### src/rtl/linear_op_emitter_pkg.sv
// Shared types for the linear op emitter: ASCII constants, FSM state enum, command limit.
// Default widths are provided here when the surrounding build does not define them.
`ifndef OP_ARG_BITS
`define OP_ARG_BITS 16
`endif
`ifndef OP_CMD_BITS
`define OP_CMD_BITS 8
`endif
`ifndef BYTE_BITS
`define BYTE_BITS 8
`endif

package linear_op_emitter_pkg;

   typedef logic [`BYTE_BITS-1:0] char_t;

   localparam char_t CHAR_G     = char_t'(8'h47);
   localparam char_t CHAR_X     = char_t'(8'h58);
   localparam char_t CHAR_Y     = char_t'(8'h59);
   localparam char_t CHAR_SPACE = char_t'(8'h20);
   localparam char_t CHAR_MINUS = char_t'(8'h2d);
   localparam char_t CHAR_ZERO  = char_t'(8'h30);
   localparam char_t CHAR_LF    = char_t'(8'h0a);
   localparam char_t CHAR_CR    = char_t'(8'h0d);

   localparam int MAX_CMD_EMIT = 99;

   typedef enum logic [4:0] {
      IDLE,
      CMD_CONV,
      EMIT_G,
      EMIT_CT,
      EMIT_CO,
      EMIT_SP1,
      X_CONV,
      EMIT_X,
      X_SIGN,
      X_DIG,
      EMIT_SP2,
      Y_CONV,
      EMIT_Y,
      Y_SIGN,
      Y_DIG,
      EMIT_NL,
`ifdef LINEAR_EMITTER_CRLF_EN
      EMIT_CR,
`endif
      DONE
   } linear_emitter_state_t;

   function automatic char_t digit_char(input logic [3:0] d);
      return CHAR_ZERO + char_t'(d);
   endfunction

endpackage

### src/rtl/linear_op_emitter_bin_to_bcd.sv
// Sequential double-dabble: BITS enabled cycles from start to done, one shift per clk_en cycle.
// Result and top non-zero digit index stay valid after done until the next start.
module bin_to_bcd_seq #(
   parameter int BITS   = 16,
   parameter int DIGITS = 5,
   parameter int IDX_W  = (DIGITS > 1) ? $clog2(DIGITS) : 1
) (
   input  logic                clk,
   input  logic                reset,
   input  logic                clk_en,
   input  logic                start,
   input  logic [BITS-1:0]     bin,
   output logic                done,
   output logic [DIGITS*4-1:0] bcd,
   output logic [IDX_W-1:0]    top_idx
);

   localparam int CNT_W = $clog2(BITS + 1);

   logic [BITS-1:0]     shift_q, shift_d;
   logic [DIGITS*4-1:0] bcd_q, bcd_d, bcd_adj;
   logic [CNT_W-1:0]    cnt_q, cnt_d;
   logic                busy_q, busy_d;
   logic                done_q, done_d;

   always_comb begin
      bcd_adj = bcd_q;
      for (int i = 0; i < DIGITS; i++) begin
         if (bcd_q[i*4 +: 4] >= 4'd5) begin
            bcd_adj[i*4 +: 4] = bcd_q[i*4 +: 4] + 4'd3;
         end
      end
   end

   always_comb begin
      shift_d = shift_q;
      bcd_d   = bcd_q;
      cnt_d   = cnt_q;
      busy_d  = busy_q;
      done_d  = done_q;
      if (clk_en) begin
         if (start && !busy_q) begin
            shift_d = bin;
            bcd_d   = '0;
            cnt_d   = CNT_W'(BITS);
            busy_d  = 1'b1;
            done_d  = 1'b0;
         end else if (busy_q) begin
            {bcd_d, shift_d} = {bcd_adj[DIGITS*4-2:0], shift_q, 1'b0};
            cnt_d = cnt_q - CNT_W'(1);
            if (cnt_q == CNT_W'(1)) begin
               busy_d = 1'b0;
               done_d = 1'b1;
            end
         end
      end
   end

   // A value of zero reports index 0 so the caller still emits a single '0'.
   always_comb begin
      top_idx = '0;
      for (int i = 0; i < DIGITS; i++) begin
         if (bcd_q[i*4 +: 4] != 4'd0) top_idx = IDX_W'(i);
      end
   end

   always_ff @(posedge clk) begin
      if (reset) begin
         shift_q <= '0;
         bcd_q   <= '0;
         cnt_q   <= '0;
         busy_q  <= 1'b0;
         done_q  <= 1'b0;
      end else begin
         shift_q <= shift_d;
         bcd_q   <= bcd_d;
         cnt_q   <= cnt_d;
         busy_q  <= busy_d;
         done_q  <= done_d;
      end
   end

   assign done = done_q;
   assign bcd  = bcd_q;

endmodule

### src/rtl/linear_op_emitter.sv
// Serialises a linear op (cmd, X, Y) to ASCII "Gcc X.. Y..\n", one registered byte per char_rdy transfer.
// Output byte held while char_rdy is low; LINEAR_EMITTER_CRLF_EN switches the terminator to "\r\n".
module linear_op_emitter
   import linear_op_emitter_pkg::*;
#(
   parameter int ARG_BITS   = `OP_ARG_BITS,
   parameter int CMD_BITS   = `OP_CMD_BITS,
   parameter int MAX_DIGITS = 5
) (
   input  logic                  clk,
   input  logic                  reset,
   input  logic                  clk_en,
   input  logic                  trigger,
   input  logic [CMD_BITS-1:0]   cmd,
   input  logic [ARG_BITS-1:0]   arg_x,
   input  logic [ARG_BITS-1:0]   arg_y,
   output logic                  rdy,
   output logic                  done,
   output logic                  error,
   output logic [`BYTE_BITS-1:0] char_out,
   output logic                  char_valid,
   input  logic                  char_rdy
);

   localparam int IDX_W = (MAX_DIGITS > 1) ? $clog2(MAX_DIGITS) : 1;

   linear_emitter_state_t  state_q, state_d;
   logic [ARG_BITS-1:0]    arg_x_q, arg_x_d;
   logic [ARG_BITS-1:0]    arg_y_q, arg_y_d;
   logic                   err_q, err_d;
   logic [3:0]             cmd_tens_q, cmd_tens_d;
   logic [3:0]             cmd_ones_q, cmd_ones_d;
   logic [MAX_DIGITS*4-1:0] num_bcd_q, num_bcd_d;
   logic [IDX_W-1:0]       idx_q, idx_d;
   logic                   rdy_q, rdy_d;
   logic                   done_q, done_d;
   logic                   error_q, error_d;
   char_t                  char_out_q, char_out_d;
   logic                   char_valid_q, char_valid_d;

   logic                   conv_start;
   logic [ARG_BITS-1:0]    conv_bin;
   logic                   conv_done;
   logic [MAX_DIGITS*4-1:0] conv_bcd;
   logic [IDX_W-1:0]       conv_top;
   logic [ARG_BITS-1:0]    mag_x, mag_y;
   logic                   xfer;

   // Unsigned magnitude keeps the most negative value exact.
   assign mag_x = arg_x_q[ARG_BITS-1] ? (~arg_x_q + ARG_BITS'(1)) : arg_x_q;
   assign mag_y = arg_y_q[ARG_BITS-1] ? (~arg_y_q + ARG_BITS'(1)) : arg_y_q;
   assign xfer  = char_valid_q & char_rdy;

   bin_to_bcd_seq #(
      .BITS   (ARG_BITS),
      .DIGITS (MAX_DIGITS),
      .IDX_W  (IDX_W)
   ) u_conv (
      .clk     (clk),
      .reset   (reset),
      .clk_en  (clk_en),
      .start   (conv_start),
      .bin     (conv_bin),
      .done    (conv_done),
      .bcd     (conv_bcd),
      .top_idx (conv_top)
   );

   function automatic logic is_emit(input linear_emitter_state_t s);
      case (s)
         EMIT_G, EMIT_CT, EMIT_CO, EMIT_SP1, EMIT_X, X_SIGN, X_DIG,
         EMIT_SP2, EMIT_Y, Y_SIGN, Y_DIG, EMIT_NL: return 1'b1;
`ifdef LINEAR_EMITTER_CRLF_EN
         EMIT_CR: return 1'b1;
`endif
         default: return 1'b0;
      endcase
   endfunction

   always_comb begin
      state_d    = state_q;
      arg_x_d    = arg_x_q;
      arg_y_d    = arg_y_q;
      err_d      = err_q;
      cmd_tens_d = cmd_tens_q;
      cmd_ones_d = cmd_ones_q;
      num_bcd_d  = num_bcd_q;
      idx_d      = idx_q;
      conv_start = 1'b0;
      conv_bin   = ARG_BITS'(cmd);

      if (clk_en) begin
         unique case (state_q)
            IDLE: if (trigger) begin
               arg_x_d = arg_x;
               arg_y_d = arg_y;
               if (32'(cmd) > MAX_CMD_EMIT) begin
                  err_d   = 1'b1;
                  state_d = DONE;
               end else begin
                  err_d      = 1'b0;
                  conv_start = 1'b1;
                  state_d    = CMD_CONV;
               end
            end
            // X conversion runs underneath the G/cmd/space bytes.
            CMD_CONV: if (conv_done) begin
               cmd_tens_d = conv_bcd[7:4];
               cmd_ones_d = conv_bcd[3:0];
               conv_bin   = mag_x;
               conv_start = 1'b1;
               state_d    = EMIT_G;
            end
            EMIT_G:   if (xfer) state_d = EMIT_CT;
            EMIT_CT:  if (xfer) state_d = EMIT_CO;
            EMIT_CO:  if (xfer) state_d = EMIT_SP1;
            EMIT_SP1: if (xfer) state_d = X_CONV;
            X_CONV: if (conv_done) begin
               num_bcd_d  = conv_bcd;
               idx_d      = conv_top;
               conv_bin   = mag_y;
               conv_start = 1'b1;
               state_d    = EMIT_X;
            end
            EMIT_X: if (xfer) state_d = arg_x_q[ARG_BITS-1] ? X_SIGN : X_DIG;
            X_SIGN: if (xfer) state_d = X_DIG;
            X_DIG: if (xfer) begin
               if (idx_q == '0) state_d = EMIT_SP2;
               else             idx_d   = idx_q - IDX_W'(1);
            end
            EMIT_SP2: if (xfer) state_d = Y_CONV;
            Y_CONV: if (conv_done) begin
               num_bcd_d = conv_bcd;
               idx_d     = conv_top;
               state_d   = EMIT_Y;
            end
            EMIT_Y: if (xfer) state_d = arg_y_q[ARG_BITS-1] ? Y_SIGN : Y_DIG;
            Y_SIGN: if (xfer) state_d = Y_DIG;
            Y_DIG: if (xfer) begin
               if (idx_q == '0) begin
`ifdef LINEAR_EMITTER_CRLF_EN
                  state_d = EMIT_CR;
`else
                  state_d = EMIT_NL;
`endif
               end else begin
                  idx_d = idx_q - IDX_W'(1);
               end
            end
`ifdef LINEAR_EMITTER_CRLF_EN
            EMIT_CR: if (xfer) state_d = EMIT_NL;
`endif
            EMIT_NL: if (xfer) state_d = DONE;
            DONE:    state_d = IDLE;
            default: state_d = IDLE;
         endcase
      end

      // Outputs are registered from next-state values, so a stalled byte is recomputed unchanged.
      rdy_d        = (state_d == IDLE);
      done_d       = (state_d == DONE);
      error_d      = (state_d == DONE) && err_d;
      char_valid_d = is_emit(state_d);
      case (state_d)
         EMIT_G:           char_out_d = CHAR_G;
         EMIT_CT:          char_out_d = digit_char(cmd_tens_d);
         EMIT_CO:          char_out_d = digit_char(cmd_ones_d);
         EMIT_SP1, EMIT_SP2: char_out_d = CHAR_SPACE;
         EMIT_X:           char_out_d = CHAR_X;
         EMIT_Y:           char_out_d = CHAR_Y;
         X_SIGN, Y_SIGN:   char_out_d = CHAR_MINUS;
         X_DIG, Y_DIG:     char_out_d = digit_char(num_bcd_d[{idx_d, 2'b00} +: 4]);
`ifdef LINEAR_EMITTER_CRLF_EN
         EMIT_CR:          char_out_d = CHAR_CR;
`endif
         EMIT_NL:          char_out_d = CHAR_LF;
         default:          char_out_d = '0;
      endcase
   end

   always_ff @(posedge clk) begin
      if (reset) begin
         state_q      <= IDLE;
         arg_x_q      <= '0;
         arg_y_q      <= '0;
         err_q        <= 1'b0;
         cmd_tens_q   <= '0;
         cmd_ones_q   <= '0;
         num_bcd_q    <= '0;
         idx_q        <= '0;
         rdy_q        <= 1'b1;
         done_q       <= 1'b0;
         error_q      <= 1'b0;
         char_out_q   <= '0;
         char_valid_q <= 1'b0;
      end else begin
         state_q      <= state_d;
         arg_x_q      <= arg_x_d;
         arg_y_q      <= arg_y_d;
         err_q        <= err_d;
         cmd_tens_q   <= cmd_tens_d;
         cmd_ones_q   <= cmd_ones_d;
         num_bcd_q    <= num_bcd_d;
         idx_q        <= idx_d;
         rdy_q        <= rdy_d;
         done_q       <= done_d;
         error_q      <= error_d;
         char_out_q   <= char_out_d;
         char_valid_q <= char_valid_d;
      end
   end

   assign rdy        = rdy_q;
   assign done       = done_q;
   assign error      = error_q;
   assign char_out   = char_out_q;
   assign char_valid = char_valid_q;

endmodule

### config.mk
export PLATFORM = asap7
export DESIGN_NAME = linear_op_emitter
export DESIGN_NICKNAME = d
export VERILOG_FILES = /design/src/rtl/linear_op_emitter_pkg.sv /design/src/rtl/linear_op_emitter_bin_to_bcd.sv /design/src/rtl/linear_op_emitter.sv
export SDC_FILE = /design/constraint.sdc
export NUM_CORES = 1
export LEC_CHECK = 0
export ABC_AREA = 0
export BUFFER_PORTS_ARGS = -buffer_cell BUFx2_ASAP7_75t_R
export CORE_UTILIZATION = 50
export CORNER = BC
export DETAILED_ROUTE_END_ITERATION = 6
export PLACE_DENSITY = 0.81
export SLEW_MARGIN = 0
export SYNTH_ARGS = -nofsm -noshare
export SYNTH_HDL_FRONTEND = slang
export SYNTH_HIERARCHICAL = 1
export SYNTH_MINIMUM_KEEP_SIZE = 0
export SYNTH_SLANG_ARGS = --single-unit
### constraint.sdc
# times in ps, capacitances in fF
create_clock -name clk -period 580 [get_ports clk]
set_input_delay 58 -clock clk [delete_from_list [all_inputs] [get_ports clk]]
set_output_delay 58 -clock clk [all_outputs]
set_load 2 [all_outputs]
== After elaboration in Yosys (flattened, before gate mapping) ==
Memories as Yosys holds them, arrays and structs flattened. A register that Yosys moved wholly into a read port is not among the register bits.
Index checks and enable logic that the tools add are counted.

* Add/sub/neg operators: 12
* Multiply operators: 0
* Div/mod/pow operators: 0
* Order comparisons: 6
* Equal/unequal tests: 29
* Shift-type cells: 1
* Mux-type cells: 73
* Bitwise logic cells: 3
* Reductions and logical operators: 22

{| class="wikitable"
|+ Operator list
! kind !! count
|-
| 5-bit two-way mux || 22
|-
| 20-bit two-way mux || 5
|-
| 16-bit two-way mux || 6
|-
| 5-bit case mux with 16 select lines || 1
|-
| 5-bit by 4-bit equality test with 1-bit output, second input constant || 15
|-
| 7-bit case mux with 9 select lines || 1
|-
| 4-bit two-way mux || 10
|-
| 5-bit by 3-bit equality test with 1-bit output, second input constant || 7
|-
| 16-bit by 1-bit adder with 16-bit output, second input constant || 2
|-
| 16-bit inverter || 2
|-
| 16-bit case mux with 2 select lines || 1
|-
| 6-bit by 4-bit adder with 7-bit output, first input constant || 3
|-
| 5-bit by 2-bit equality test with 1-bit output, second input constant || 4
|-
| 4-bit by 3-bit >= comparator with 1-bit output, second input constant || 5
|-
| 20-bit by 6-bit variable part select with 4-bit output || 1
|-
| 3-bit two-way mux || 6
|-
| 4-bit by 2-bit adder with 4-bit output, second input constant || 4
|-
| 1-bit two-way mux || 16
|-
| 4-bit nonzero test || 4
|-
| 2-bit OR reduction || 7
|-
| 5-bit by 1-bit equality test with 1-bit output, second input constant || 2
|-
| 5-bit zero test || 2
|-
| 8-bit by 7-bit greater-than comparator with 1-bit output, second input constant || 1
|-
| 2-bit two-way mux || 3
|-
| other kinds (13) || 16
|}

* Register bits: 123
* Latch bits: 0
* RAM bits: 0
* ROM bits: 16
* Bits of input ports: 45
* Word-level logic and storage cells: 164
* Memories kept: 1

{| class="wikitable"
|+ Memories
! memory !! words !! bits a word !! rd ports !! clocked after Yosys merged registers in !! write ports !! RTL line !! source
|-
| (no name shown) || 16 || 1 || 1 || 1 || 0 || linear_op_emitter.sv:70 || <nowiki>case (s)</nowiki>
|}

== Depth between registers and ports, before layout ==
Gate-level depths: netlist (run 1).

* Word-level depth: 11
* Depth in mapped cells: 13
* Depth with buffers taken out: 13

== Cells and area by module ==
Netlist (run 1), hierarchy kept.

{| class="wikitable"
|+ Modules (own cells, without submodules)
! module !! instances !! cells an instance !! area each (um^2)
|-
| linear_op_emitter || 1 || 617 || 76.210
|-
| bin_to_bcd_seq || 1 || 267 || 34.263
|}

== Worst setup path before layout (run 1) ==
No wires, ideal clock.

* Kind: reg2reg
* Start point: reg arg_x_q[1]
* End point: reg u_conv.shift_q[14]
* Library setup time: 15.1 ps
* Data arrival time: 292.9 ps
* Data required time: 564.9 ps
* Slack: 272.0 ps
* Stages on the path, launching flop included: 14
* Path buffers: 0
* Clock period less this slack: 308.0 ps
* Cells stage by stage: DFFHQNx1 AND5x1 AND3x1 AND2x2 AND3x1 AND3x1 AND3x1 NOR2x1 XNOR2x2 AO32x1 INVx1 AO22x1 AO221x1 INVx1

* Longest elaborated chain between the ends: 6

{| class="wikitable"
|+ RTL lines
! item !! RTL line !! source
|-
| from (decl) || linear_op_emitter.sv:28 || <nowiki>logic [ARG_BITS-1:0] arg_x_q, arg_x_d;</nowiki>
|-
| from (signal assigned) || linear_op_emitter.sv:198 || <nowiki>arg_x_q <= arg_x_d;</nowiki>
|-
| 16-bit inverter || linear_op_emitter.sv:50 || <nowiki>assign mag_x = arg_x_q[ARG_BITS-1] ? (~arg_x_q + ARG_BITS'(1)) : arg_x_q;</nowiki>
|-
| 16-bit by 1-bit adder with 16-bit output || linear_op_emitter.sv:50 ||
|-
| 16-bit two-way mux || linear_op_emitter.sv:50 ||
|-
| 16-bit two-way mux || linear_op_emitter.sv:107 || <nowiki>CMD_CONV: if (conv_done) begin</nowiki>
|-
| 16-bit case mux with 2 select lines || linear_op_emitter.sv:93 || <nowiki>unique case (state_q)</nowiki>
|-
| via conv_bin[14] || linear_op_emitter.sv:42 || <nowiki>logic [ARG_BITS-1:0] conv_bin;</nowiki>
|-
| 16-bit two-way mux || linear_op_emitter_bin_to_bcd.sv:42 || <nowiki>if (start && !busy_q) begin</nowiki>
|-
| to (signal assigned) || linear_op_emitter_bin_to_bcd.sv:75 || <nowiki>shift_q <= shift_d;</nowiki>
|-
| to (decl) || linear_op_emitter_bin_to_bcd.sv:20 || <nowiki>logic [BITS-1:0] shift_q, shift_d;</nowiki>
|}

The timed path passes the listed nets, and every way through them passes these cells.
A chain may end at the register's enable or synchronous reset.

== Worst setup path in the final report (run 1) ==
* Start point: reg state_q[2]
* End point: reg char_out_q[0], in the netlist char_out[0]

* Longest elaborated chain between the ends: 7

{| class="wikitable"
|+ RTL lines
! item !! RTL line !! source
|-
| from (decl) || linear_op_emitter.sv:27 || <nowiki>linear_emitter_state_t state_q, state_d;</nowiki>
|-
| from (signal assigned) || linear_op_emitter.sv:197 || <nowiki>state_q <= state_d;</nowiki>
|-
| 5-bit by 4-bit equality test with 1-bit output (tied with other cells) || linear_op_emitter.sv:93 ||
|-
| 2-bit OR reduction (no line) (tied with other cells) || -- ||
|-
| 3-bit case mux with 2 select lines (tied with other cells) || linear_op_emitter.sv:93 ||
|-
| 3-bit two-way mux (tied with other cells) || linear_op_emitter.sv:92 || <nowiki>if (clk_en) begin</nowiki>
|-
| 20-bit by 6-bit variable part select with 4-bit output (tied with other cells) || linear_op_emitter.sv:172 || <nowiki>X_DIG, Y_DIG: char_out_d = digit_char(num_bcd_d[{idx_d, 2'b00} +: 4]);</nowiki>
|-
| 6-bit by 4-bit adder with 7-bit output / 2-bit OR reduction (equally long branches) || linear_op_emitter_pkg.sv:52, linear_op_emitter.sv:164 ||
|-
| 7-bit case mux with 9 select lines * || linear_op_emitter.sv:164 || <nowiki>case (state_d)</nowiki>
|-
| to (signal assigned) || linear_op_emitter.sv:208 || <nowiki>char_out_q <= char_out_d;</nowiki>
|-
| to (decl) || linear_op_emitter.sv:38 || <nowiki>char_t char_out_q, char_out_d;</nowiki>
|}

Mark *: on every way between the ends. The rest lies on a longest branch, timed or not.

==> out/results.txt, run 1 <==
Final Hold Violating Endpoints = 0
Detailed Place HPWL = 1.55 mm
Die Area = 284 um^2
Clk sink count = 123
Global-route congestion overflow total = 0
Root buffer selected by CTS = BUFx4
P&R area growth vs syn = 6.22%
Clk network pwr share = 41.1%
Pin count of the biggest net entering global routing = 63
Type of destination of the critical path = flop
Register area share after synthesis = 32.5%
Synth Area per Inst = 0.125 um^2
Syn Std Cell Area = 110 um^2
Clock input transition at the sequential cells of the worst setup and hold paths = 11 ps
Clock buffer depth = 2
I/O pins = 57
Outcome = complete, no violations
Critical path fanouts, max = 40
Leakage power summed over all cells = 0.0761 uW
FP Rows = 54
Maximum clock frequency = 2450 MHz
Data arrival at the endpoint of the critical path = 455 ps
H-tree Lvls = 4
Antenna Nets Post-Route = 0
Crit share post-route = 70.4%
Max-cap violations = 0
Total of cells resized after clock tree synthesis = 0
Rel. slew slack = 23.3%
Net Sw Power = 207 uW
Max Clock Skew = 7.45 ps
All-layer global routing usage = 9.21%
Violation count after the first detailed-route iteration = 257
Die span in y = 16.9 um
Post-synthesis compound-gate area fraction = 28.5%
Routed wire length on M3 = 1.09 mm
Buffers on Ports = 55
Via-per-instance ratio = 7.97
Element type at the critical path start = flop
M2 wire length = 850 um
Finished Core Util = 54.4%
Setup violators final = 0
Power, Total = 824 uW
Largest stage delay on the critical path = 108 ps
Relative contribution of combinational cells to total power = 15.7%
Core region area = 216 um^2
Detailed-routing iteration count for the pre-antenna-repair pass = 4
Clock period minus final worst setup slack = 408 ps
Post-CTS setup buffer count = 0
Number of nets in the layout = 941
Startpoint-to-endpoint class of the critical path = reg2reg
Switching share of power = 25.1%
Proportion of synthesized flip-flops having asynchronous set or reset = 0%
Unrepaired setup endpoints after global routing = false
Effective utilization at floorplan = 51.2%
Yosys warnings = 33
M4 WL post-DR = 199 um
Wire length of the first global-routing pass = 3.45 mm
Syn nets = 929
Floorplan die width = 16.9 um
Worst path required time = 626 ps
Int Pwr = 617 uW
Critical Path, Cell by Cell = INVx1, AND4x2, OAI21x1, NOR2x1, AO21x1, AND2x2, OA33x2, AO21x1, AOI21x1
Final wirelength = 2.17 mm
Via count of the first global-routing pass = 7109
Slew of the pin with the lowest slew margin = 245 ps
Cell with the biggest individual delay on the critical path = OAI21x1
Number of antenna diodes = 0
Power per cell area = 7020 nW/um^2
Power share of the sequential group = 43.1%
Final routed wire length divided by cell count = 2.15 um
Vias = 8060
Final estimated routing congestion in global placement = 0.586
Type of the most critical hold path = in2reg
Count of mapped cells out of synthesis = 884
VDD IR max = 2.89 mV
DR DRC count = 0
TritonCTS Buffers = 17
Register bit count reported by yosys = 123
Adder-cell share of the synthesized area = 0%
Worst hold slack after final layout = 12.8 ps
Share of final-layout standard cells stronger than drive strength 1 = 32.6%
TritonCTS clock tree = done
Post-synth cell types = 46
Xor/xnor share of the synthesized area = 4.08%
Clock Latency Late Sink = 64 ps
Simple logic cell fraction of the synthesized area = 27.3%
Fin. max-slew vios = 0
Setup Total Neg Slack = 0 ps
Combinational family with the most area after synthesis = compound AO/OA/AOI/OAI gates
Leading register cell type out of synthesis = DFFHQNx1
Most common cell on crit path = AO21x1
Minimum setup slack after placement = 186 ps
Filler cell count in the final layout = 1051
Setup WS post-layout = 172 ps
Count of hold buffers inserted by post-cts repair = 0
cells by family after synthesis:
family | count (synthesis)
other | 1
XOR/XNOR | 28
buffers and inverters | 135
AO/OA/AOI/OAI | 270
flip-flops | 123
AND/OR/NAND/NOR | 327
power by group through the flow:
stage          Clock (uW)  Sequential, uW  Combinational (uW)
3_5_place_dp            0             364                 128
3_3_place_gp            0             364                 128
2_1_floorplan           0             358                 118
4_1_cts               340             355                 129
6_report              339             355                 130
5_1_grt               351             356                 134
state kept, by name, indices dropped and copies added, names as in the netlist, 5 cells and up:
register / cells
u_conv/bcd: 20
arg_x_q: 16
u_conv/cnt_q: 5
u_conv/shift_q: 16
state_q: 5
num_bcd_q: 20
arg_y_q: 16
char_out: 7
synthesized netlist by cell type, types with 5 or more instances:
cell type	instances	share of area [%]
XNOR2x2	14	2.0
OR2x2	15	1.2
OAI21x1	18	1.9
AND5x1	10	1.1
OR4x1	12	1.1
AO221x1	9	1.2
BUFx2	50	3.3
DFFHQNx1	123	32
INVx1	66	2.6
AOI21x1	21	2.2
NOR3x1	5	0.73
OAI22x1	9	1.2
AO22x1	9	1.1
NAND2x1	71	5.6
NOR2x1	59	4.7
AO32x1	22	2.3
AND4x1	18	1.7
AND3x1	36	2.9
OA21x2	28	2.6
XOR2x2	13	1.9
BUFx3	8	0.63
AND2x2	58	4.6
OA211x2	57	6.0
AO21x1	65	5.1
AOI211x1	11	1.7
OR3x1	33	2.6
critical path: cells and delay by family, from the launching register on:
| family | cells | cell delay [ps] |
|---|---|---|
| AOI/OAI and AO/OA | 5 | 181 |
| and+or+nand+nor | 3 | 81 |
| DFF | 1 | 68 |
| buffers and inverters | 1 | 44 |
metrics by stage:
| step | instances | cell area [um^2] |
|---|---|---|
| 6_report | 1011 | 117 |
| 3_3_place_gp | 985 | 113 |
| 4_1_cts | 1011 | 117 |
| 3_5_place_dp | 985 | 113 |
| 5_1_grt | 1011 | 117 |
| 2_1_floorplan | 884 | 110 |
path summary, 6_finish.rpt:
kind	start	end	slack [ps]	depth (start not counted)
worst max register to register	state_q[2]$_SDFF_PP0_	char_out[0]$_SDFF_PP0_	172	9
worst min register to register	u_conv/shift_q[5]$_SDFFE_PP0P_	u_conv/shift_q[5]$_SDFFE_PP0P_	40	1
worst max-delay path	state_q[2]$_SDFF_PP0_	char_out[0]$_SDFF_PP0_	172	9
worst min-delay path	arg_x[3]	arg_x_q[3]$_SDFFE_PP0P_	13	2
placed cells by master (no fill, tap or decap), types with 3 or more instances in the layout:
| cell | synthesis | routed |
|---|---|---|
| NAND2x1 | 71 | 70 |
| AO22x1 | 9 | 9 |
| AOI22x1 | 4 | 4 |
| BUFx4f | 2 | 3 |
| OA211x2 | 57 | 57 |
| AOI21x1 | 21 | 21 |
| BUFx10 | 0 | 16 |
| AO33x2 | 3 | 3 |
| AO222x2 | 3 | 3 |
| AO21x1 | 65 | 65 |
| OR3x1 | 33 | 33 |
| OAI22x1 | 9 | 9 |
| AOI211x1 | 11 | 11 |
| AOI221x1 | 3 | 3 |
| NOR2x1 | 59 | 59 |
| OR4x1 | 12 | 12 |
| OAI21x1 | 18 | 18 |
| XNOR2x2 | 14 | 14 |
| AND4x1 | 18 | 18 |
| OR2x2 | 15 | 15 |
| AND3x1 | 36 | 36 |
| AND5x1 | 10 | 10 |
| AO221x1 | 9 | 9 |
| BUFx12 | 0 | 3 |
| BUFx2 | 50 | 57 |
| NOR3x1 | 5 | 5 |
| OA33x2 | 4 | 4 |
| DFFHQNx1 | 123 | 123 |
| OA22x2 | 3 | 3 |
| AND2x2 | 58 | 58 |
| XOR2x2 | 13 | 13 |
| AO32x1 | 22 | 22 |
| OA21x2 | 28 | 28 |
| INVx1 | 66 | 66 |
layer usage:
layer	vias up	GRT usage (%)	share of wire [%]
M1	3180	-	-
M2	4405	22.1	39
M3	439	18.3	50
M4	36	2.66	9.2
M5	0	1.74	1.5
M6	0	0	0
M7	-	0	0
cell type report:
| type | count | area, um^2 | area share (%) |
|---|---|---|---|
| Multi-Input combinational cell | 625 | 66.2 | 56.4 |
| Sequential cell | 123 | 35.9 | 30.6 |
| Clock buffer | 25 | 4.56 | 3.89 |
| Timing Repair Buffer | 57 | 4.18 | 3.57 |
| Inverter | 71 | 3.25 | 2.77 |
| Tap cell | 108 | 3.15 | 2.68 |
| Clock inverter | 1 | 0.0729 | 0.0621 |
| Tie cell | 1 | 0.0437 | 0.0373 |
Note: power is estimated with default switching activity, not from simulation.
==> run 2: changes to the inputs <==
--- a/config.mk
+++ b/config.mk
@@ -5,12 +5,12 @@
 export SDC_FILE = /design/constraint.sdc
 export NUM_CORES = 1
 export LEC_CHECK = 0
-export ABC_AREA = 0
+export ABC_AREA = 1
 export BUFFER_PORTS_ARGS = -buffer_cell BUFx2_ASAP7_75t_R
 export CORE_UTILIZATION = 50
 export CORNER = BC
 export DETAILED_ROUTE_END_ITERATION = 6
-export PLACE_DENSITY = 0.81
+export PLACE_DENSITY = 0.83
 export SLEW_MARGIN = 0
 export SYNTH_ARGS = -nofsm -noshare
 export SYNTH_HDL_FRONTEND = slang
==> constraint.sdc (replaced) <==
# times in ps, capacitances in fF
create_clock -name clk -period 375 [get_ports clk]
set_input_delay 37.5 -clock clk [delete_from_list [all_inputs] [get_ports clk]]
set_output_delay 37.5 -clock clk [all_outputs]
set_load 2 [all_outputs]
==> run 2 against run 1 <==
  * First-iteration DRC count fell by 17%
  * Die area is 13% higher
  * Worst setup slack worse by 140 ps
  * Non-clock buffer count up 65
  * Critical path type unchanged
==> out/results.txt, run 2 <==
Outcome = complete, no violations (unchanged)
Setup Total Neg Slack = 0 ps (unchanged)
Fin. max-slew vios = 0 (unchanged)
Clock input transition at the sequential cells of the worst setup and hold paths = 11 ps (about the same)
Area leader, netlist = DFFHQNx1 (unchanged)
Count of mapped cells out of synthesis = 1077 (was 884)
WP buf/inv = 4 (was 1)
Floorplan die width = 18.0 um (was 16.9 um)
Clock period minus final worst setup slack = 347 ps (was 408 ps)
Clock Latency Late Sink = 63 ps (was 64 ps)
I/O pins = 57 (unchanged)
Syn nets = 1122 (was 929)
Most frequent cell after synthesis = NOR2x1 (was DFFHQNx1)
Startpoint-to-endpoint class of the critical path = reg2reg (unchanged)
Most common cell after layout, fill and taps aside = NOR2x1 (was DFFHQNx1)
H-tree Lvls = 4 (unchanged)
Cell with the biggest individual delay on the critical path = DFFHQNx1 (was OAI21x1)
Type of the most critical hold path = in2reg (unchanged)
Critical Path, Cell by Cell = INVx5, NAND3x2, NOR2x2, INVx1, NAND2x1, AND2x2, AO21x1, INVx1, AOI21x1, BUFx3, OR2x2, AOI21x1 (was INVx1, AND4x2, OAI21x1, NOR2x1, AO21x1, AND2x2, OA33x2, AO21x1, AOI21x1)
Die span in y = 18.0 um (was 16.9 um)
Via count of the first global-routing pass = 8413 (was 7109)
Crit share post-route = 92.4% (was 70.4%)
Largest delay share family, worst path = simple AND/OR/NAND/NOR gates (was compound AO/OA/AOI/OAI gates)
RR Startpoint = state_q[0]$_SDFF_PP0_ (was state_q[2]$_SDFF_PP0_)
Max-cap violations = 0 (unchanged)
VDD IR max = 5.21 mV (was 2.89 mV)
Detailed-routing iteration count for the pre-antenna-repair pass = 4 (unchanged)
Final wirelength = 2.47 mm (was 2.17 mm)
Stages on the worst setup path = 12 (was 9)
Final Hold Violating Endpoints = 0 (unchanged)
Maximum clock frequency = 2880 MHz (was 2450 MHz)
Element type at the critical path start = flop (unchanged)
Post-CTS setup buffer count = 0 (unchanged)
Share of final-layout standard cells stronger than drive strength 1 = 26.3% (was 32.6%)
Power per cell area = 9900 nW/um^2 (was 7020 nW/um^2)
Clk sink count = 123 (unchanged)
Leakage power summed over all cells = 0.0886 uW (was 0.0761 uW)
Type of destination of the critical path = flop (unchanged)
Slew of the pin with the lowest slew margin = 111 ps (was 245 ps)
Yosys warnings = 33 (unchanged)
Setup violators final = 0 (unchanged)
Hold path startpoint = arg_x[15] (was arg_x[3])
Leading cell types by total area after synthesis = DFFHQNx1 28%, NOR2x1 11%, NAND2x1 8.9% (was DFFHQNx1 32%, OA211x2 6.0%, NAND2x1 5.6%)
Worst path required time = 422 ps (was 626 ps)
Syn Std Cell Area = 127 um^2 (was 110 um^2)
Via-per-instance ratio = 7.11 (was 7.97)
TritonCTS Buffers = 17 (unchanged)
Root buffer selected by CTS = BUFx4 (unchanged)
Critical path fanouts, max = 26 (was 40)
Unrepaired setup endpoints after global routing = false (unchanged)
Number of cells after detailed placement = 1206 (was 985)
Max Clock Skew = 4.47 ps (was 7.45 ps)
Clock buffer depth = 2 (unchanged)
Power, Total = 1390 uW (was 824 uW)
Register bit count reported by yosys = 123 (unchanged)
Most frequent cells after synthesis = 164 x NOR2x1, 130 x NAND2x1, 123 x DFFHQNx1 (was 123 x DFFHQNx1, 71 x NAND2x1, 66 x INVx1)
Final routed wire length divided by cell count = 1.92 um (was 2.15 um)
Vias = 9159 (was 8060)
Leading register cell type out of synthesis = DFFHQNx1 (unchanged)
Effective utilization at floorplan = 51.1% (was 51.2%)
All-layer global routing usage = 9.29% (was 9.21%)
Total area of multi-input combinational cells = 80.8 um^2 (was 66.2 um^2)
Data arrival at the endpoint of the critical path = 394 ps (was 455 ps)
Register Area = 35.9 um^2 (unchanged)
Register area share after synthesis = 28.2% (was 32.5%)
Final estimated routing congestion in global placement = 0.576 (was 0.586)
WHS Path Cells = 3 (was 2)
Final cell count without fillers = 1288 (was 1011)
Violation count after the first detailed-route iteration = 214 (was 257)
Rel. slew slack = 65.5% (was 23.3%)
Largest stage delay on the critical path = 72 ps (was 108 ps)
Total of cells resized after clock tree synthesis = 0 (unchanged)
Core region area = 249 um^2 (was 216 um^2)
Number of antenna diodes = 0 (unchanged)
Antenna Nets Post-Route = 0 (unchanged)
P&R area growth vs syn = 10.2% (was 6.22%)
Top cell type's share of synthesized area = 28.2% (was 32.5%)
Worst reg-to-reg path cell count = 12 (was 9)
Launching element of the worst setup path = state_q[0]$_SDFF_PP0_ (was state_q[2]$_SDFF_PP0_)
Synth Area per Inst = 0.118 um^2 (was 0.125 um^2)
TritonCTS clock tree = done (unchanged)
Filler cell count in the final layout = 1202 (was 1051)
Buffers on Ports = 55 (unchanged)
Post-synth cell types = 39 (was 46)
Wire length of the first global-routing pass = 3.97 mm (was 3.45 mm)
Proportion of synthesized flip-flops having asynchronous set or reset = 0% (unchanged)
FP Rows = 58 (was 54)
Highest-count cells in the layout ignoring fill and taps = 164 x NOR2x1, 130 x NAND2x1, 123 x DFFHQNx1 (was 123 x DFFHQNx1, 70 x NAND2x1, 66 x INVx1)
Detailed Place HPWL = 1.81 mm (was 1.55 mm)
Pin count of the biggest net entering global routing = 42 (was 63)
Number of nets in the layout = 1204 (was 941)
DR DRC count = 0 (unchanged)
Die Area = 323 um^2 (was 284 um^2)
Global-route congestion overflow total = 0 (unchanged)
## run 2: worst paths after layout
| check | end | slack, ps |
|---|---|---|
| worst max-delay path | u_conv/shift_q[3]$_SDFFE_PP0P_ | 28 |
| worst min-delay path | arg_x_q[15]$_SDFFE_PP0P_ | 3 |
| worst max register to register | u_conv/shift_q[3]$_SDFFE_PP0P_ | 28 |
| worst min register to register | u_conv/done$_SDFFE_PP0P_ | 39 |
## run 2: area by class of cell
cell class | instances | area share [%]
multi-input cells | 774 | 57.6
flip-flops and latches | 123 | 25.5
repair buffers | 122 | 6.59
inverters | 120 | 3.95
clock buffers | 26 | 3.53
well taps | 116 | 2.41
clock inverters | 6 | 0.384
tie cells | 1 | 0.0311
## run 2: logic make-up after synthesis
family                 Yosys count  share of synthesized area [%]
flip-flops                     123                           28.2
AO/OA/AOI/OAI                  324                           28.0
other                            1                         0.0343
AND/OR/NAND/NOR                437                           33.9
XOR/XNOR                        13                           1.64
buffers and inverters          179                           8.34
## run 2: routing by layer
layer  global-route usage [%]  vias to the layer above  routed length, um
M2                       21.3                     4975                950
M4                       3.06                       42                225
M7                          0                        -                  0
M5                       1.50                        0                 32
M1                          -                     3686                  -
M3                       19.2                      456               1260
M6                          0                        0                  0
## run 2: worst reg2reg max path: stages (launching register included)
cell      delay [ps]
DFFHQNx1          72
INVx5             20
NAND3x2           26
NOR2x2            20
INVx1             26
NAND2x1           14
AND2x2            20
AO21x1            18
INVx1             10
AOI21x1           20
BUFx3             45
OR2x2             36
AOI21x1            8
## run 2: where the power goes
part / internal, uW / leakage [uW] / switching (uW)
clock: 373 / 0.00506 / 222
combinational: 99.0 / 0.0634 / 154
sequential: 520 / 0.0202 / 21.9
total: 992 / 0.0886 / 398
## run 2: timing repair
action,CTS,global route
endpoints found under the hold margin,32,17
hold buffers,33,17
endpoints found under the setup margin,0,0
## run 2: per-stage QoR
stage	worst slack, ps	utilization (%)	area, um^2	hold WS, ps
2_1_floorplan	97.4	-	127	35.2
3_3_place_gp	44.1	52.6	131	39.1
3_5_place_dp	41.3	52.6	131	39.0
4_1_cts	34.9	55.8	139	0.129
5_1_grt	20.9	56.3	140	0.329
6_report	28.4	56.3	140	2.98
